`src/rtl/nn_pkg.sv`:
```
// nn_pkg: sequencer FSM states and width helpers shared by the MAC sequencer files.
package nn_pkg;
    typedef enum logic [2:0] {IDLE, CLEAR, FEED, DRAIN, SETTLE, OUT, FIN} seq_state_t;
    function automatic int cnt_w(input int n);
        return $clog2(n + 1);
    endfunction
    function automatic int addr_w(input int n);
        return (n > 1) ? $clog2(n) : 1;
    endfunction
endpackage

```
`src/rtl/mac_sequencer_if.sv`:
```
// mac_sequencer_if: per-neuron result handshake (word, neuron index, valid/ready).
interface mac_sequencer_if #(
    parameter int BIT_SIZE = 16,
    parameter int NEURONS  = 8
);
    import nn_pkg::*;
    logic [BIT_SIZE-1:0]         out_data;
    logic [addr_w(NEURONS)-1:0]  out_idx;
    logic                        out_valid;
    logic                        out_ready;
    modport master (output out_data, out_idx, out_valid, input out_ready);
    modport slave  (input out_data, out_idx, out_valid, output out_ready);
endinterface

```
`src/rtl/mac_sequencer.sv`:
```
// mac_sequencer: walks one layer, streaming x/w pairs into an external MAC
// and handing out one clamped result per neuron over a valid/ready handshake.
module mac_sequencer
    import nn_pkg::*;
#(
    parameter int  SIZE     = 16,
    parameter int  NEURONS  = 8,
    parameter int  BIT_SIZE = 16,
    localparam int NW = cnt_w(SIZE),
    localparam int MW = cnt_w(NEURONS),
    localparam int XW = addr_w(SIZE),
    localparam int JW = addr_w(NEURONS),
    localparam int WW = addr_w(SIZE * NEURONS)
) (
    input  logic                clk,
    input  logic                rst,
    input  logic                start,
    input  logic [NW-1:0]       cfg_n_in,
    input  logic [MW-1:0]       cfg_n_out,
    output logic [XW-1:0]       x_addr,
    output logic [WW-1:0]       w_addr,
    output logic                rd_en,
    input  logic [BIT_SIZE-1:0] x_data,
    input  logic [BIT_SIZE-1:0] w_data,
    output logic [BIT_SIZE-1:0] mac_x,
    output logic [BIT_SIZE-1:0] mac_w,
    output logic                mac_en,
    output logic                mac_clr,
    input  logic [BIT_SIZE-1:0] mac_y,
    mac_sequencer_if.master     out_if,
    output logic                busy,
    output logic                done
);
    seq_state_t          r_state, w_next;
    logic [NW-1:0]       r_n_in, w_n_in_sat;
    logic [MW-1:0]       r_n_out, w_n_out_sat;
    logic [XW-1:0]       r_i;
    logic [JW-1:0]       r_j, r_out_idx;
    logic [BIT_SIZE-1:0] r_mac_x, r_mac_w, r_out_data;
    logic                r_mac_en;
    logic                w_last_i, w_last_j;

    assign w_n_in_sat  = (cfg_n_in > NW'(SIZE)) ? NW'(SIZE) : cfg_n_in;
    assign w_n_out_sat = (cfg_n_out > MW'(NEURONS)) ? MW'(NEURONS) : cfg_n_out;
    assign w_last_i    = NW'(r_i) == r_n_in - NW'(1);
    assign w_last_j    = MW'(r_j) == r_n_out - MW'(1);

    always_comb begin
        w_next = r_state;
        case (r_state)
            IDLE:    w_next = !start ? IDLE : ((w_n_out_sat == '0) ? FIN : CLEAR);
            CLEAR:   w_next = (r_n_in == '0) ? SETTLE : FEED;
            FEED:    w_next = w_last_i ? DRAIN : FEED;
            DRAIN:   w_next = SETTLE;
            SETTLE:  w_next = OUT;
            OUT:     w_next = !out_if.out_ready ? OUT : (w_last_j ? FIN : CLEAR);
            FIN:     w_next = IDLE;
            default: w_next = IDLE;
        endcase
    end

    always_ff @(posedge clk) begin
        if (rst) begin
            r_state    <= IDLE;
            r_n_in     <= '0;
            r_n_out    <= '0;
            r_i        <= '0;
            r_j        <= '0;
            r_mac_en   <= 1'b0;
            r_mac_x    <= '0;
            r_mac_w    <= '0;
            r_out_data <= '0;
            r_out_idx  <= '0;
        end else begin
            r_state  <= w_next;
            // read data is taken on the edge closing the read cycle, so the MAC sees it one cycle later
            r_mac_en <= rd_en;
            r_mac_x  <= rd_en ? x_data : '0;
            r_mac_w  <= rd_en ? w_data : '0;
            if (r_state == IDLE && start) begin
                r_n_in  <= w_n_in_sat;
                r_n_out <= w_n_out_sat;
                r_j     <= '0;
            end
            if (r_state == CLEAR) r_i <= '0;
            if (rd_en) r_i <= r_i + 1'b1;
            if (r_state == SETTLE) begin
                r_out_data <= mac_y;
                r_out_idx  <= r_j;
            end
            if (r_state == OUT && out_if.out_ready && !w_last_j) r_j <= r_j + 1'b1;
        end
    end

    assign rd_en            = r_state == FEED;
    assign x_addr           = rd_en ? r_i : '0;
    assign w_addr           = rd_en ? WW'(r_j) * WW'(r_n_in) + WW'(r_i) : '0;
    assign mac_x            = r_mac_x;
    assign mac_w            = r_mac_w;
    assign mac_en           = r_mac_en;
    assign mac_clr          = rst || r_state == CLEAR;
    assign busy             = r_state != IDLE;
    assign done             = r_state == FIN;
    assign out_if.out_valid = r_state == OUT;
    assign out_if.out_data  = r_out_data;
    assign out_if.out_idx   = r_out_idx;
endmodule

```
`src/flat_wrapper.sv`:
```
// flat-port wrapper written by rule: the top's interface ports become plain ports
module mac_sequencer_flat import nn_pkg::*;
#(
    parameter int  SIZE     = 16,
    parameter int  NEURONS  = 8,
    parameter int  BIT_SIZE = 16,
    localparam int NW = cnt_w(SIZE),
    localparam int MW = cnt_w(NEURONS),
    localparam int XW = addr_w(SIZE),
    localparam int JW = addr_w(NEURONS),
    localparam int WW = addr_w(SIZE * NEURONS)
)
  (clk, rst, start, cfg_n_in, cfg_n_out, x_addr, w_addr, rd_en, x_data, w_data, mac_x, mac_w, mac_en, mac_clr, mac_y, busy, done, out_if_out_data, out_if_out_idx, out_if_out_valid, out_if_out_ready);
  mac_sequencer_if #(.BIT_SIZE(BIT_SIZE), .NEURONS(NEURONS)) out_if_i ();
  input  logic clk;
  input  logic rst;
  input  logic start;
  input  logic [NW-1:0] cfg_n_in;
  input  logic [MW-1:0] cfg_n_out;
  output logic [XW-1:0] x_addr;
  output logic [WW-1:0] w_addr;
  output logic rd_en;
  input  logic [BIT_SIZE-1:0] x_data;
  input  logic [BIT_SIZE-1:0] w_data;
  output logic [BIT_SIZE-1:0] mac_x;
  output logic [BIT_SIZE-1:0] mac_w;
  output logic mac_en;
  output logic mac_clr;
  input  logic [BIT_SIZE-1:0] mac_y;
  output logic busy;
  output logic done;
  output wire logic [$bits(out_if_i.out_data)-1:0] out_if_out_data;
  output wire logic [$bits(out_if_i.out_idx)-1:0] out_if_out_idx;
  output wire logic [$bits(out_if_i.out_valid)-1:0] out_if_out_valid;
  input wire logic [$bits(out_if_i.out_ready)-1:0] out_if_out_ready;
  assign out_if_out_data = out_if_i.out_data;
  assign out_if_out_idx = out_if_i.out_idx;
  assign out_if_out_valid = out_if_i.out_valid;
  assign out_if_i.out_ready = out_if_out_ready;
  mac_sequencer #(.SIZE(SIZE), .NEURONS(NEURONS), .BIT_SIZE(BIT_SIZE)) u_core (.clk(clk), .rst(rst), .start(start), .cfg_n_in(cfg_n_in), .cfg_n_out(cfg_n_out), .x_addr(x_addr), .w_addr(w_addr), .rd_en(rd_en), .x_data(x_data), .w_data(w_data), .mac_x(mac_x), .mac_w(mac_w), .mac_en(mac_en), .mac_clr(mac_clr), .mac_y(mac_y), .out_if(out_if_i), .busy(busy), .done(done));
endmodule
```
`config.mk`:
```
export PLATFORM = ihp-sg13g2
export DESIGN_NAME = mac_sequencer_flat
export DESIGN_NICKNAME = d
export VERILOG_FILES = /design/src/rtl/nn_pkg.sv /design/src/rtl/mac_sequencer_if.sv /design/src/rtl/mac_sequencer.sv /design/src/flat_wrapper.sv
export SDC_FILE = /design/constraint.sdc
export NUM_CORES = 1
export LEC_CHECK = 0
export BUFFER_PORTS_ARGS = -buffer_cell sg13g2_buf_2
export CAP_MARGIN = 20
export CORE_MARGIN = 24
export CORE_UTILIZATION = 45
export DETAILED_ROUTE_END_ITERATION = 10
export PLACE_DENSITY = 0.72
export SYNTH_ARGS = -nofsm -noshare
export SYNTH_HDL_FRONTEND = slang
export SYNTH_SLANG_ARGS = --single-unit
```
`constraint.sdc`:
```
create_clock -name clk -period 4.4 [get_ports clk]
set_clock_uncertainty 0.1 [all_clocks]
set_input_delay 0.22 -clock clk [delete_from_list [all_inputs] [get_ports clk]]
set_output_delay 0.22 -clock clk [all_outputs]
set_load 0.02 [all_outputs]
```
==> results of run 1 <==
-- power by group --
part	internal [uW]	switching [uW]
Combinational	138	179
Sequential	960	25.9
Clock	280	175
-- final cells by class --
class,count,area [sq um],share of cell area
Timing Repair Buffer,225,2400,0.241
Clock buffer,17,392,0.0393
Clock inverter,9,49.0,0.00492
Multi-Input combinational cell,324,3070,0.308
Sequential cell,71,3480,0.349
Tie cell,71,515,0.0517
Inverter,11,59.9,0.00601
-- per-layer routing --
layer | track usage | vias to the layer above
Metal5 | 0 | -
Metal4 | 0.00277 | 3
Metal3 | 0.0980 | 80
Metal2 | 0.217 | 1645
Metal1 | - | 2023
-- cells by family after synthesis --
group                  count (synthesis)  share of synthesized area
buffers and inverters                 42                     0.0522
AO/OA/AOI/OAI                         89                      0.129
other                                  1                    0.00105
multiplexers                           3                    0.00787
AND/OR/NAND/NOR                      213                      0.267
XOR/XNOR                              19                     0.0399
flip-flops                            71                      0.503
-- state kept, by name, indices dropped and copies added, names as in the netlist --
register / flops
u_core.mac_x: 16
u_core.r_i: 4
u_core.r_j: 3
u_core.out_if.out_idx: 3
u_core.out_if.out_data: 16
u_core.r_n_in: 5
u_core.mac_en: 1
u_core.mac_w: 16
u_core.r_state: 3
u_core.r_n_out: 4
-- tightest hold or removal path: stages --
cell	delay, ps
buf_2	60
and2_1	140
nand2_1	70
a21oi_1	50
-- worst paths after layout --
kind	start	end	slack, ps	depth (start not counted)
setup / recovery	u_core.r_j[1]	w_addr[6]	1800	12
hold / removal	start	u_core.r_n_out[3]	140	4
setup reg to reg	u_core.r_state[2]	u_core.mac_w[4]	2720	8
hold reg to reg	u_core.out_if.out_data[14]	u_core.out_if.out_data[14]	200	2
-- metrics by stage --
stage / cell area (sq um) / hold WS [ps] / instances / power [uW] / worst slack (ps)
2_1_floorplan: 7420 / 183 / 508 / 1170 / 2780
3_3_place_gp: 8560 / 184 / 643 / 1270 / 2260
3_5_place_dp: 8560 / 193 / 643 / 1280 / 2150
4_1_cts: 9960 / 141 / 728 / 1770 / 1790
5_1_grt: 9960 / 127 / 728 / 1830 / 1570
6_report: 9960 / 143 / 728 / 1760 / 1800
-- timing repair --
item                                   4_1_cts  5_1_grt
hold buffers                                59        0
endpoints found under the hold margin       60        0
gates resized for setup                      0        0
-- cell usage in the layout, fill, tap and decap left out, drive strengths merged, types with 5 or more instances in the layout --
cell type,synthesis,routed
a22oi,10,10
buf,31,183
nand2b,11,11
nor2b,8,8
xnor2,16,16
nand3b,12,12
o21ai,17,17
and2,44,44
nand4,6,6
a221oi,5,5
dfrbpq,71,71
nand3,8,8
inv,11,20
or2,8,8
nor2,24,24
tiehi,1,71
nand2,76,76
dlygate4sd3,0,59
a21oi,50,50
nor3,7,7
a21o,7,7
==> impl_summary.log, run 1 <==
[metrics] Fmax achieved: 0.385 GHz
[metrics] maximum ir drop on the vdd rail: 0.00285 V
[metrics] total CTS buffers: 17
[metrics] crit share post-route: 0.591
[metrics] Reg clk slew, reported paths: 30 ps
[metrics] half-perimeter wire length of the detailed placement result: 12800 um
[metrics] slew at the pin closest to its max-slew limit: 433 ps
[metrics] Most used DFF post-synth: dfrbpq_1
[metrics] number of nets in the layout: 782
[metrics] sequential share of the synthesized area: 0.503
[metrics] wire length on Metal4: 467 um
[metrics] CTS tree: done
[metrics] Post-route DRC: 0
[metrics] worst-case clock buffer depth: 2
[metrics] Total Routing Usage GR: 0.0760
[metrics] count of port buffers added during placement: approximately 130
[metrics] deepest level of the CTS H-tree: 4
[metrics] Top Family by Delay on Critical Path: buffers and inverters
[metrics] Setup-failing EPs final: 0
[metrics] top area cells in the synthesized netlist: dfrbpq_1 50%, nand2_1 7.8%, a21oi_1 6.2%
[metrics] Metal2 wire length: 10500 um
[metrics] path type of the worst min-delay path: input port to flip-flop
[metrics] area growth from synthesis to final layout: 44.1%
[metrics] power density normalized to cell area: between 150 and 200 nW/um^2
[metrics] fraction of the core area covered by cells at the end of the flow: 0.665
[metrics] ordered list of cells on the worst path: buf_1 -> buf_1 -> buf_1 -> nand4_1 -> a21oi_2 -> xnor2_1 -> xnor2_1 -> a22oi_1 -> nand4_1 -> a21o_1 -> a21oi_2 -> buf_2
[metrics] num rows: 32
[metrics] Initial Utilization: 0.462
[metrics] Detailed Route Iter0 Violations: 239
[metrics] vias after detailed routing: ~3800
[metrics] cell types with the highest counts after synthesis: 74 x nand2_1, 71 x dfrbpq_1, 47 x a21oi_1, 44 x and2_1, 24 x nor2_1
[metrics] result of the run: finished with violations
[metrics] number of iterations in the first detailed-routing pass: 4
[metrics] wirelength, routed: 16800 um
[metrics] unrepaired setup endpoints after global routing: false
[metrics] WS Path Type: flip-flop to output port
[metrics] final weighted congestion in routability-driven placement: 0.520
[metrics] fin crit period: roughly 2600 ps
[metrics] CP dominant cell by count: buf_1
[metrics] post-route setup TNS: 0 ps
[metrics] total clock sinks: between 70 and 80
[metrics] antenna violations before repair: 0
[metrics] total inserted antenna cells: 0
[metrics] Pins Over Slew Limit: 0
[metrics] IO Count: ~130
[metrics] endpoint type of the worst setup path: output port
[metrics] Buffers & Inverters on Critical Path: 4
[metrics] number of well taps: 0
[metrics] relative slew slack: 0.827
[metrics] fill count: 743
[metrics] startpoint class of the critical path: flip-flop
[metrics] cell with the largest stage delay on the worst path: nand4_1
[metrics] Fin. Hold Viols: 0
[metrics] area of the core: 15000 sq um
[metrics] FF+latch count, synth: 71
[metrics] synthesis warning total: 1
[metrics] number of setup buffers added after CTS: 0
[metrics] proportion of netlist area held by the largest area contributor: 0.503
[metrics] Mean Syn Cell Area: between 15 and 20 sq um
[metrics] ratio of cells with drive above 1 in the final layout: 0.206
[metrics] number of vias per cell: 5.15
[metrics] Die Area: 29600 sq um
[metrics] max-fanout violation count: 1
[metrics] Critical Path Max Stage Delay: about 200 ps
[metrics] number of instances in the synthesized netlist: 438
[metrics] wire length of the first global-routing pass: 25300 um
[metrics] violated checks: max-fanout violations
[metrics] clock insertion delay at the later pin of the skew report: 330 ps
[metrics] grt total ovfl: 0
[metrics] pin count of the biggest net entering global routing: 17
[metrics] height of the die: 172 um
[metrics] number of distinct standard cells referenced by the synthesized netlist: 32
[metrics] post-synth design cell area: between 6000 and 7000 sq um
[metrics] most common cell in the synthesized netlist: nand2_1
[metrics] WP data required: 4080 ps
[metrics] highest routed metal layer: Metal5
[metrics] mean routed wirelength per cell: ~23 um
[metrics] largest fanout on the critical path: 8
[metrics] via count of the first global-routing pass: roughly 3800
[metrics] library cell with the largest summed area after synthesis: dfrbpq_1
[metrics] max-cap viol count: 0
[metrics] P_leak: about 0.38 uW
[metrics] remaining number of nets flagged by the antenna check after routing: 0
[metrics] Metal3 routed WL: around 5800 um
[metrics] clock root buffer master: buf_4
[metrics] arrival time of the worst setup path: 2280 ps
[metrics] chip width: 172 um
Power figures use the tool's default switching activity.
==> run 2, diff against run 1 <==
- PLACE_DENSITY: 0.72 -> 0.75
- clock period: 4.4 -> 2.2 ns (I/O delays scaled with it)
==> run 2 against run 1 <==
Effect of this change:
- the flow still finishes with violations (max-fanout violations)
- first-iteration DRC count is 19% higher
- register-to-register slack worse by 2100 ps
- combinational power is 110% higher
- power is 100% higher
- clock-buffer cell count stayed put
- worst hold slack worse by 120 ps
- critical path depth is 1 lower
- worst setup slack worse by 1700 ps
- utilization is 2.4 points higher
- via count is 6.1% higher
- cell area is 3.6% higher
- global-route usage is 0.52 points higher
==> impl_summary.log, run 2 (synthesized netlist as in run 1, its figures left out) <==
[metrics] number of nets in the layout: 806 (+3.1%)
[metrics] area growth from synthesis to final layout: 49.2%
[metrics] Setup WS pre-CTS: 241 ps (-1910 ps)
[metrics] Net Sw Power: 783 uW (+110%)
[metrics] endpoint type of the worst setup path: output port
[metrics] number of iterations in the first detailed-routing pass: 4 (unchanged)
[metrics] Top Family by Delay on Critical Path: compound AO/OA/AOI/OAI gates
[metrics] power density normalized to cell area: 344 nW/um^2 (+95%)
[metrics] clock share of power: 0.259 (about the same)
[metrics] maximum ir drop on the vdd rail: 0.00532 V (+87%)
[metrics] crit share post-route: 0.956
[metrics] WS Path Type: flip-flop to output port
[metrics] final critical-path setup slack: 97.0 ps (-1700 ps)
[metrics] total inserted antenna cells: 0 (unchanged)
[metrics] mean routed wirelength per cell: 24.2 um (+4.5%)
[metrics] pin count of the biggest net entering global routing: 17 (unchanged)
[metrics] CP dominant cell by count: buf_8
[metrics] clock root buffer master: buf_4
[metrics] vias after detailed routing: 3978 (+6.1%)
[metrics] Die Area: 29600 sq um (unchanged)
[metrics] hold slack final: 22.3 ps (-121 ps)
[metrics] num rows: 32 (unchanged)
[metrics] startpoint class of the critical path: flip-flop
[metrics] power share of the combinational group: 0.185 (+0.005)
[metrics] ratio of cells with drive above 1 in the final layout: 0.234 (+0.0280)
[metrics] relative slew slack: 0.857 (+0.0293)
[metrics] P_leak: 0.371 uW (-2.6%)
[metrics] max-cap viol count: 0 (unchanged)
[metrics] Post-route DRC: 0 (unchanged)
[metrics] final weighted congestion in routability-driven placement: 0.542 (+4.3%)
[metrics] deepest level of the CTS H-tree: 4 (unchanged)
[metrics] height of the die: 172 um (unchanged)
[metrics] Setup-failing EPs final: 0 (unchanged)
[metrics] Total Routing Usage GR: 0.0812 (+0.00523)
[metrics] fraction of power consumed by sequential logic: 0.556 (-0.005)
[metrics] result of the run: finished with violations
[metrics] slew at the pin closest to its max-slew limit: 359 ps (-73.4 ps)
[metrics] Critical Path Max Stage Delay: 230 ps (+30 ps)
[metrics] number of well taps: 0 (unchanged)
[metrics] total CTS buffers: 17 (unchanged)
[metrics] Metal3 routed WL: 6260 um (+7.6%)
[metrics] grt total ovfl: 0 (unchanged)
[metrics] remaining number of nets flagged by the antenna check after routing: 0 (unchanged)
[metrics] antenna violations before repair: 0 (unchanged)
[metrics] IO Count: 129 (unchanged)
[metrics] wire length of the first global-routing pass: 26900 um (+6.2%)
[metrics] Reg clk slew, reported paths: 30 ps (about the same)
[metrics] unrepaired setup endpoints after global routing: true
[metrics] Buffers & Inverters on Critical Path: 3 (-1)
[metrics] violated checks: max-fanout violations
[metrics] top library cells by usage in the layout, fill and taps aside: 137 x buf_2, 71 x nand2_1, 71 x tiehi, 66 x dfrbpq_1, 60 x dlygate4sd3_1
[metrics] fraction of power spent switching nets: 0.220 (+0.00416)
[metrics] wire length on Metal4: 737 um (+58%)
[metrics] arrival time of the worst setup path: 1890 ps (-390 ps)
[metrics] Initial Utilization: 0.462 (unchanged)
[metrics] chip width: 172 um (unchanged)
[metrics] total clock sinks: 71 (unchanged)
[metrics] path type of the worst min-delay path: input port to flip-flop
[metrics] Fin. Hold Viols: 0 (unchanged)
[metrics] count of port buffers added during placement: 128 (unchanged)
[metrics] fill count: 708 (-4.7%)
[metrics] Detailed Route Iter0 Violations: 285 (+19%)
[metrics] cell with the largest stage delay on the worst path: a221oi_1
[metrics] wirelength, routed: 18200 um (+7.9%)
[metrics] CTS tree: done
[metrics] via count of the first global-routing pass: 3889 (+3.4%)
[metrics] number of vias per cell: 5.29 (+2.7%)
[metrics] Fmax achieved: 0.476 GHz
[metrics] ordered list of cells on the worst path: buf_8 -> nand2_2 -> xor2_1 -> xnor2_1 -> a221oi_1 -> buf_2 -> o21ai_1 -> and4_1 -> a21oi_2 -> mux2_1 -> buf_8
[metrics] WP data required: 1990 ps (-2090 ps)
[metrics] internal portion of total power: 2770 uW (+100%)
[metrics] Pins Over Slew Limit: 0 (unchanged)
[metrics] Metal2 wire length: 11200 um (+6.2%)
[metrics] leading cell type in the layout, fill and taps excluded: buf_2
[metrics] worst-case clock buffer depth: 2 (unchanged)
[metrics] half-perimeter wire length of the detailed placement result: 12700 um (-0.99%)
[metrics] largest fanout on the critical path: 5 (-3)
[metrics] area of the core: 15000 sq um (unchanged)
[metrics] fin crit period: 2100 ps
[metrics] clock insertion delay at the later pin of the skew report: 330 ps (about the same)
[metrics] max-fanout violation count: 1 (unchanged)
==> run 2: cell types whose count changed in the layout (fill, tap and decap cells not counted), sizes merged <==
cell         delta
dlygate4sd3     +1
buf            +23
==> run 2: power groups by stage <==
stage          Combinational [uW]  Clock (uW)  Sequential [uW]
2_1_floorplan                 321           0             2020
3_3_place_gp                  553           0             1990
3_5_place_dp                  566           0             1990
4_1_cts                       636         931             1970
5_1_grt                       714         994             1990
6_report                      656         920             1980
==> run 2: cell type report <==
cell class	instances	area [sq um]	area share
timing repair buffer	249	2740	0.265
clock buffer	17	392	0.0380
multi-input combinational	324	3080	0.298
inverter	11	59.9	0.00580
clock inverter	9	49.0	0.00475
sequential	71	3490	0.338
tie	71	515	0.0499
==> run 2: worst reg2reg max path, stage by stage, from the launching register on <==
cell	delay (ps)
dfrbpq_2	210
buf_8	90
buf_1	120
xnor2_1	120
nand3b_1	100
o21ai_1	50
nand4_1	180
nand3_1	170
and2_1	140
o21ai_1	80
a21oi_1	80
==> run 2: worst paths after layout <==
check                           slack, ps                   endpoint                 startpoint  cells past startpoint
worst max-delay path                  100                  w_addr[5]              u_core.r_j[0]                     11
worst min-delay path                   20           u_core.r_n_in[4]                      start                      4
worst max register to register        640              u_core.r_j[1]              u_core.r_j[1]                     10
worst min register to register        200  u_core.out_if.out_data[7]  u_core.out_if.out_data[7]                      2
==> run 2: metrics by stage <==
step	util	cell area [sq um]	setup TNS, ps	cells	total power (uW)
2_1_floorplan	-	7420	0	508	2340
3_3_place_gp	0.573	8590	0	644	2540
3_5_place_dp	0.573	8590	0	644	2560
4_1_cts	0.670	10000	0	731	3540
5_1_grt	0.689	10300	-158	752	3690
6_report	0.689	10300	0	752	3550
==> run 2: metal layers <==
metal   GRT usage  share of wire  up-vias
Metal3      0.102           0.34      130
Metal2      0.237           0.61     1773
Metal1          -              -     2075
Metal4    0.00154          0.041        0
Metal5          0              0        -
==> run 2: what timing repair did <==
item | in CTS | in global routing
resized for setup | 4 | 24
setup buffers | 1 | 21
setup endpoints to repair | 3 | 3
pin swaps | 4 | 16
hold buffers | 60 | 0
endpoints found under the hold margin | 62 | 0
==> run 3, diff against run 2 <==
- ABC_AREA: not set -> 1
- CTS_BUF_LIST: not set -> sg13g2_buf_16
- PLACE_DENSITY: 0.75 -> 0.76
- TNS_END_PERCENT: not set -> 1
==> run 3 against run 2 <==
Effect of this change:
- the flow still finishes with violations (max-fanout violations)
- critical path depth grew 8
- critical endpoint is now w_addr[6]
- flip-flop and latch count is the same
- power grew 12%
- die area shrank 6.4%
- register-to-register slack gained 30 ps
==> impl_summary.log, run 3 <==
[metrics] vias after detailed routing: 3322 (-16%)
[metrics] antenna violations before repair: 0 (unchanged)
[metrics] cell area after placement: 7940 sq um (-7.5%)
[metrics] Total Routing Usage GR: 0.0762 (-0.00497)
[metrics] hold path startpoint: mac_y[10]
[metrics] number of cells in the design after placement: 594 (-7.8%)
[metrics] max-fanout violation count: 1 (unchanged)
[metrics] Reg clk slew, reported paths: 20 ps (about the same)
[metrics] remaining number of nets flagged by the antenna check after routing: 0 (unchanged)
[metrics] sequential share of the synthesized area: 0.551 (+0.0485)
[metrics] path type of the worst min-delay path: input port to flip-flop
[metrics] FF+latch count, synth: 71 (unchanged)
[metrics] P_leak: 0.315 uW (-15%)
[metrics] number of vias per cell: 4.99 (-5.7%)
[metrics] total clock sinks: 71 (unchanged)
[metrics] proportion of netlist area held by the largest area contributor: 0.551 (+0.0485)
[metrics] most common cell in the synthesized netlist: dfrbpq_1
[metrics] height of the die: 166 um (-3.2%)
[metrics] number of nets in the layout: 720 (-11%)
[metrics] WS Path Type: flip-flop to output port
[metrics] crit share post-route: 0.913 (-0.0432)
[metrics] num rows: 30 (-6.3%)
[metrics] Initial Utilization: 0.471 (+0.00941)
[metrics] ratio of cells with drive above 1 in the final layout: 0.245 (+0.0107)
[metrics] WP data required: 1990 ps (about the same)
[metrics] synthesis warning total: 1 (unchanged)
[metrics] mean routed wirelength per cell: 23.3 um (-3.4%)
[metrics] number of iterations in the first detailed-routing pass: 4 (unchanged)
[metrics] result of the run: finished with violations
[metrics] library cell with the largest summed area after synthesis: dfrbpq_1
[metrics] FF-to-FF Start: u_core.r_j[1]
[metrics] number of instances in the synthesized netlist: 391 (-11%)
[metrics] Detailed Route Iter0 Violations: 162 (-43%)
[metrics] arrival time of the worst setup path: 1800 ps (-90 ps)
[metrics] Die Area: 27700 sq um (-6.4%)
[metrics] total CTS buffers: 17 (unchanged)
[metrics] clock root buffer master: buf_16
[metrics] area growth from synthesis to final layout: 51.0%
[metrics] Pins Over Slew Limit: 0 (unchanged)
[metrics] top library cells by usage in the layout, fill and taps aside: 128 x buf_2, 71 x tiehi, 68 x dfrbpq_1, 56 x inv_1, 45 x dlygate4sd3_1
[metrics] max-cap viol count: 0 (unchanged)
[metrics] post-route setup TNS: 0 ps (unchanged)
[metrics] IO Count: 129 (unchanged)
[metrics] unrepaired setup endpoints after global routing: false
[metrics] pin count of the biggest net entering global routing: 17 (unchanged)
[metrics] wire length of the first global-routing pass: 23800 um (-11%)
[metrics] Fmax achieved: 0.498 GHz (+4.7%)
[metrics] startpoint class of the critical path: flip-flop
[metrics] CTS tree: done
[metrics] fill count: 622 (-12%)
[metrics] largest fanout on the critical path: 4 (-1)
[metrics] worst-case clock buffer depth: 2 (unchanged)
[metrics] Most used DFF post-synth: dfrbpq_1
[metrics] Mean Syn Cell Area: 16.1 sq um (+2.2%)
[metrics] grt total ovfl: 0 (unchanged)
[metrics] maximum ir drop on the vdd rail: 0.00415 V (-22%)
[metrics] endpoint type of the worst setup path: output port
[metrics] wirelength, routed: 15600 um (-14%)
[metrics] Layout Cells excl Fill: 666 (-11%)
[metrics] relative slew slack: 0.913 (+0.0560)
[metrics] fin crit period: 2010 ps (-95.1 ps)
[metrics] reg2reg path depth: 10 (unchanged)
[metrics] count of port buffers added during placement: 128 (unchanged)
[metrics] leading cell type in the layout, fill and taps excluded: buf_2
[metrics] hold worst-path end: u_core.out_if.out_data[10]
[metrics] Setup-failing EPs final: 0 (unchanged)
[metrics] deepest level of the CTS H-tree: 4 (unchanged)
[metrics] top area cells in the synthesized netlist: dfrbpq_1 55%, nor2b_1 5.8%, a21oi_1 5.0%
[metrics] violated checks: max-fanout violations
[metrics] via count of the first global-routing pass: 3495 (-10%)
[metrics] Fin. Hold Viols: 0 (unchanged)
[metrics] power density normalized to cell area: 416 nW/um^2 (+21%)
[metrics] area of all placed cells without fillers: 9520 sq um (-7.7%)
[metrics] cell types with the highest counts after synthesis: 71 x dfrbpq_1, 47 x inv_1, 40 x nor2b_1, 35 x a21oi_1, 35 x nand2_1
[metrics] area of the core: 13400 sq um (-11%)
[metrics] reg2reg setup slack: 670 ps (+30 ps)
[metrics] slew at the pin closest to its max-slew limit: 219 ps (-140 ps)
[metrics] number of distinct standard cells referenced by the synthesized netlist: 26 (-19%)
[metrics] number of well taps: 0 (unchanged)
[metrics] half-perimeter wire length of the detailed placement result: 11100 um (-12%)
[metrics] R2R Path End: u_core.r_j[1]
[metrics] final weighted congestion in routability-driven placement: 0.552 (+1.9%)
[metrics] clock insertion delay at the later pin of the skew report: 210 ps (-120 ps)
[metrics] chip width: 166 um (-3.2%)
[metrics] total inserted antenna cells: 0 (unchanged)
[metrics] Post-route DRC: 0 (unchanged)
[metrics] cell depth of the worst hold path: 3 (-1)
[metrics] post-synth design cell area: 6310 sq um (-8.8%)
## run 3: cell count changes in the layout (fill, tap and decap cells not counted), moves of 13 or more
cell and change:
a21oi_1 -13, and2_1 -42, buf_1 -22, buf_16 +17, buf_8 -24, dlygate4sd3_1 -15, inv_1 +36, nand2_1 -37
nor2b_1 +32, o21ai_1 +16
## run 3: layout make-up
cell class              count  area [sq um]  share of cell area
flip-flops and latches     71          3480               0.366
clock inverters             9          49.0             0.00514
tie cells                  71           515              0.0541
clock buffers              17           771              0.0810
multi-input cells         257          2400               0.252
repair buffers            194          2050               0.215
inverters                  47           256              0.0269
## run 3: worst max-delay path by stage
| stage | from | end | slack [ps] | depth (start not counted) |
|---|---|---|---|---|
| finish | u_core.r_j[1] | w_addr[6] | 190 | 19 |
| global route | u_core.r_j[1] | w_addr[6] | 2 | 19 |
| CTS | u_core.r_n_in[0] | w_addr[6] | 150 | 19 |
| detailed placement | u_core.r_n_in[0] | w_addr[6] | 390 | 19 |
| global placement | u_core.r_n_in[1] | w_addr[6] | 450 | 14 |
| floorplan | u_core.r_j[2] | w_addr[6] | 530 | 14 |
## run 3: what timing repair did
item	4_1_cts	5_1_grt
setup buffers	0	1
endpoints found under the setup margin	0	2
hold buffers	45	0
hold endpoints to repair	47	0
resized for setup	0	6
## run 3: cell families after synthesis
| family | Yosys count | share of synthesized area |
|---|---|---|
| and+or+nand+nor | 157 | 0.213 |
| AOI/OAI and AO/OA | 78 | 0.115 |
| DFF | 71 | 0.551 |
| buffers and inverters | 62 | 0.0690 |
| xor gates and xnor gates | 22 | 0.0506 |
| other | 1 | 0.00115 |
## run 3: critical path, stage by stage (launching register included)
cell and delay (ps):
dfrbpq_1 220, nand2_2 90, inv_1 60, nand2_1 80, nand2_1 60, nand2_2 60, nand2_1 50, nand2_1 70
nand3_1 50, nand2_1 100, nor2_2 90, a21oi_2 50, o21ai_1 150, nand2_2 80, nand2_2 50, nand2_2 60
nand3_1 50, nand2_1 60, nor2b_2 50, buf_2 100
## run 3: layer usage
metal | vias up | global-route usage | routed length (um)
Metal2 | 1467 | 0.191 | 8350
Metal3 | 66 | 0.121 | 6800
Metal4 | 0 | 0.00144 | 400
Metal1 | 1789 | - | -
Metal5 | - | 0 | 0
## run 3: through the flow
| step | setup slack, ps | hold slack [ps] | total power (uW) | util |
|---|---|---|---|---|
| after floorplan | 526 | 100 | 2180 | - |
| after global placement | 449 | 164 | 2340 | 0.593 |
| after detailed placement | 391 | 164 | 2350 | 0.593 |
| after CTS | 147 | 0.821 | 3970 | 0.709 |
| after global routing | 1.84 | 8.77 | 4090 | 0.711 |
| final | 192 | 16.2 | 3960 | 0.711 |
## run 3: report_power, final
group	internal, uW	total, uW	switching [uW]
Sequential	1900	1940	42.3
Clock	1130	1570	444
Combinational	201	455	253
Total	3220	3960	740
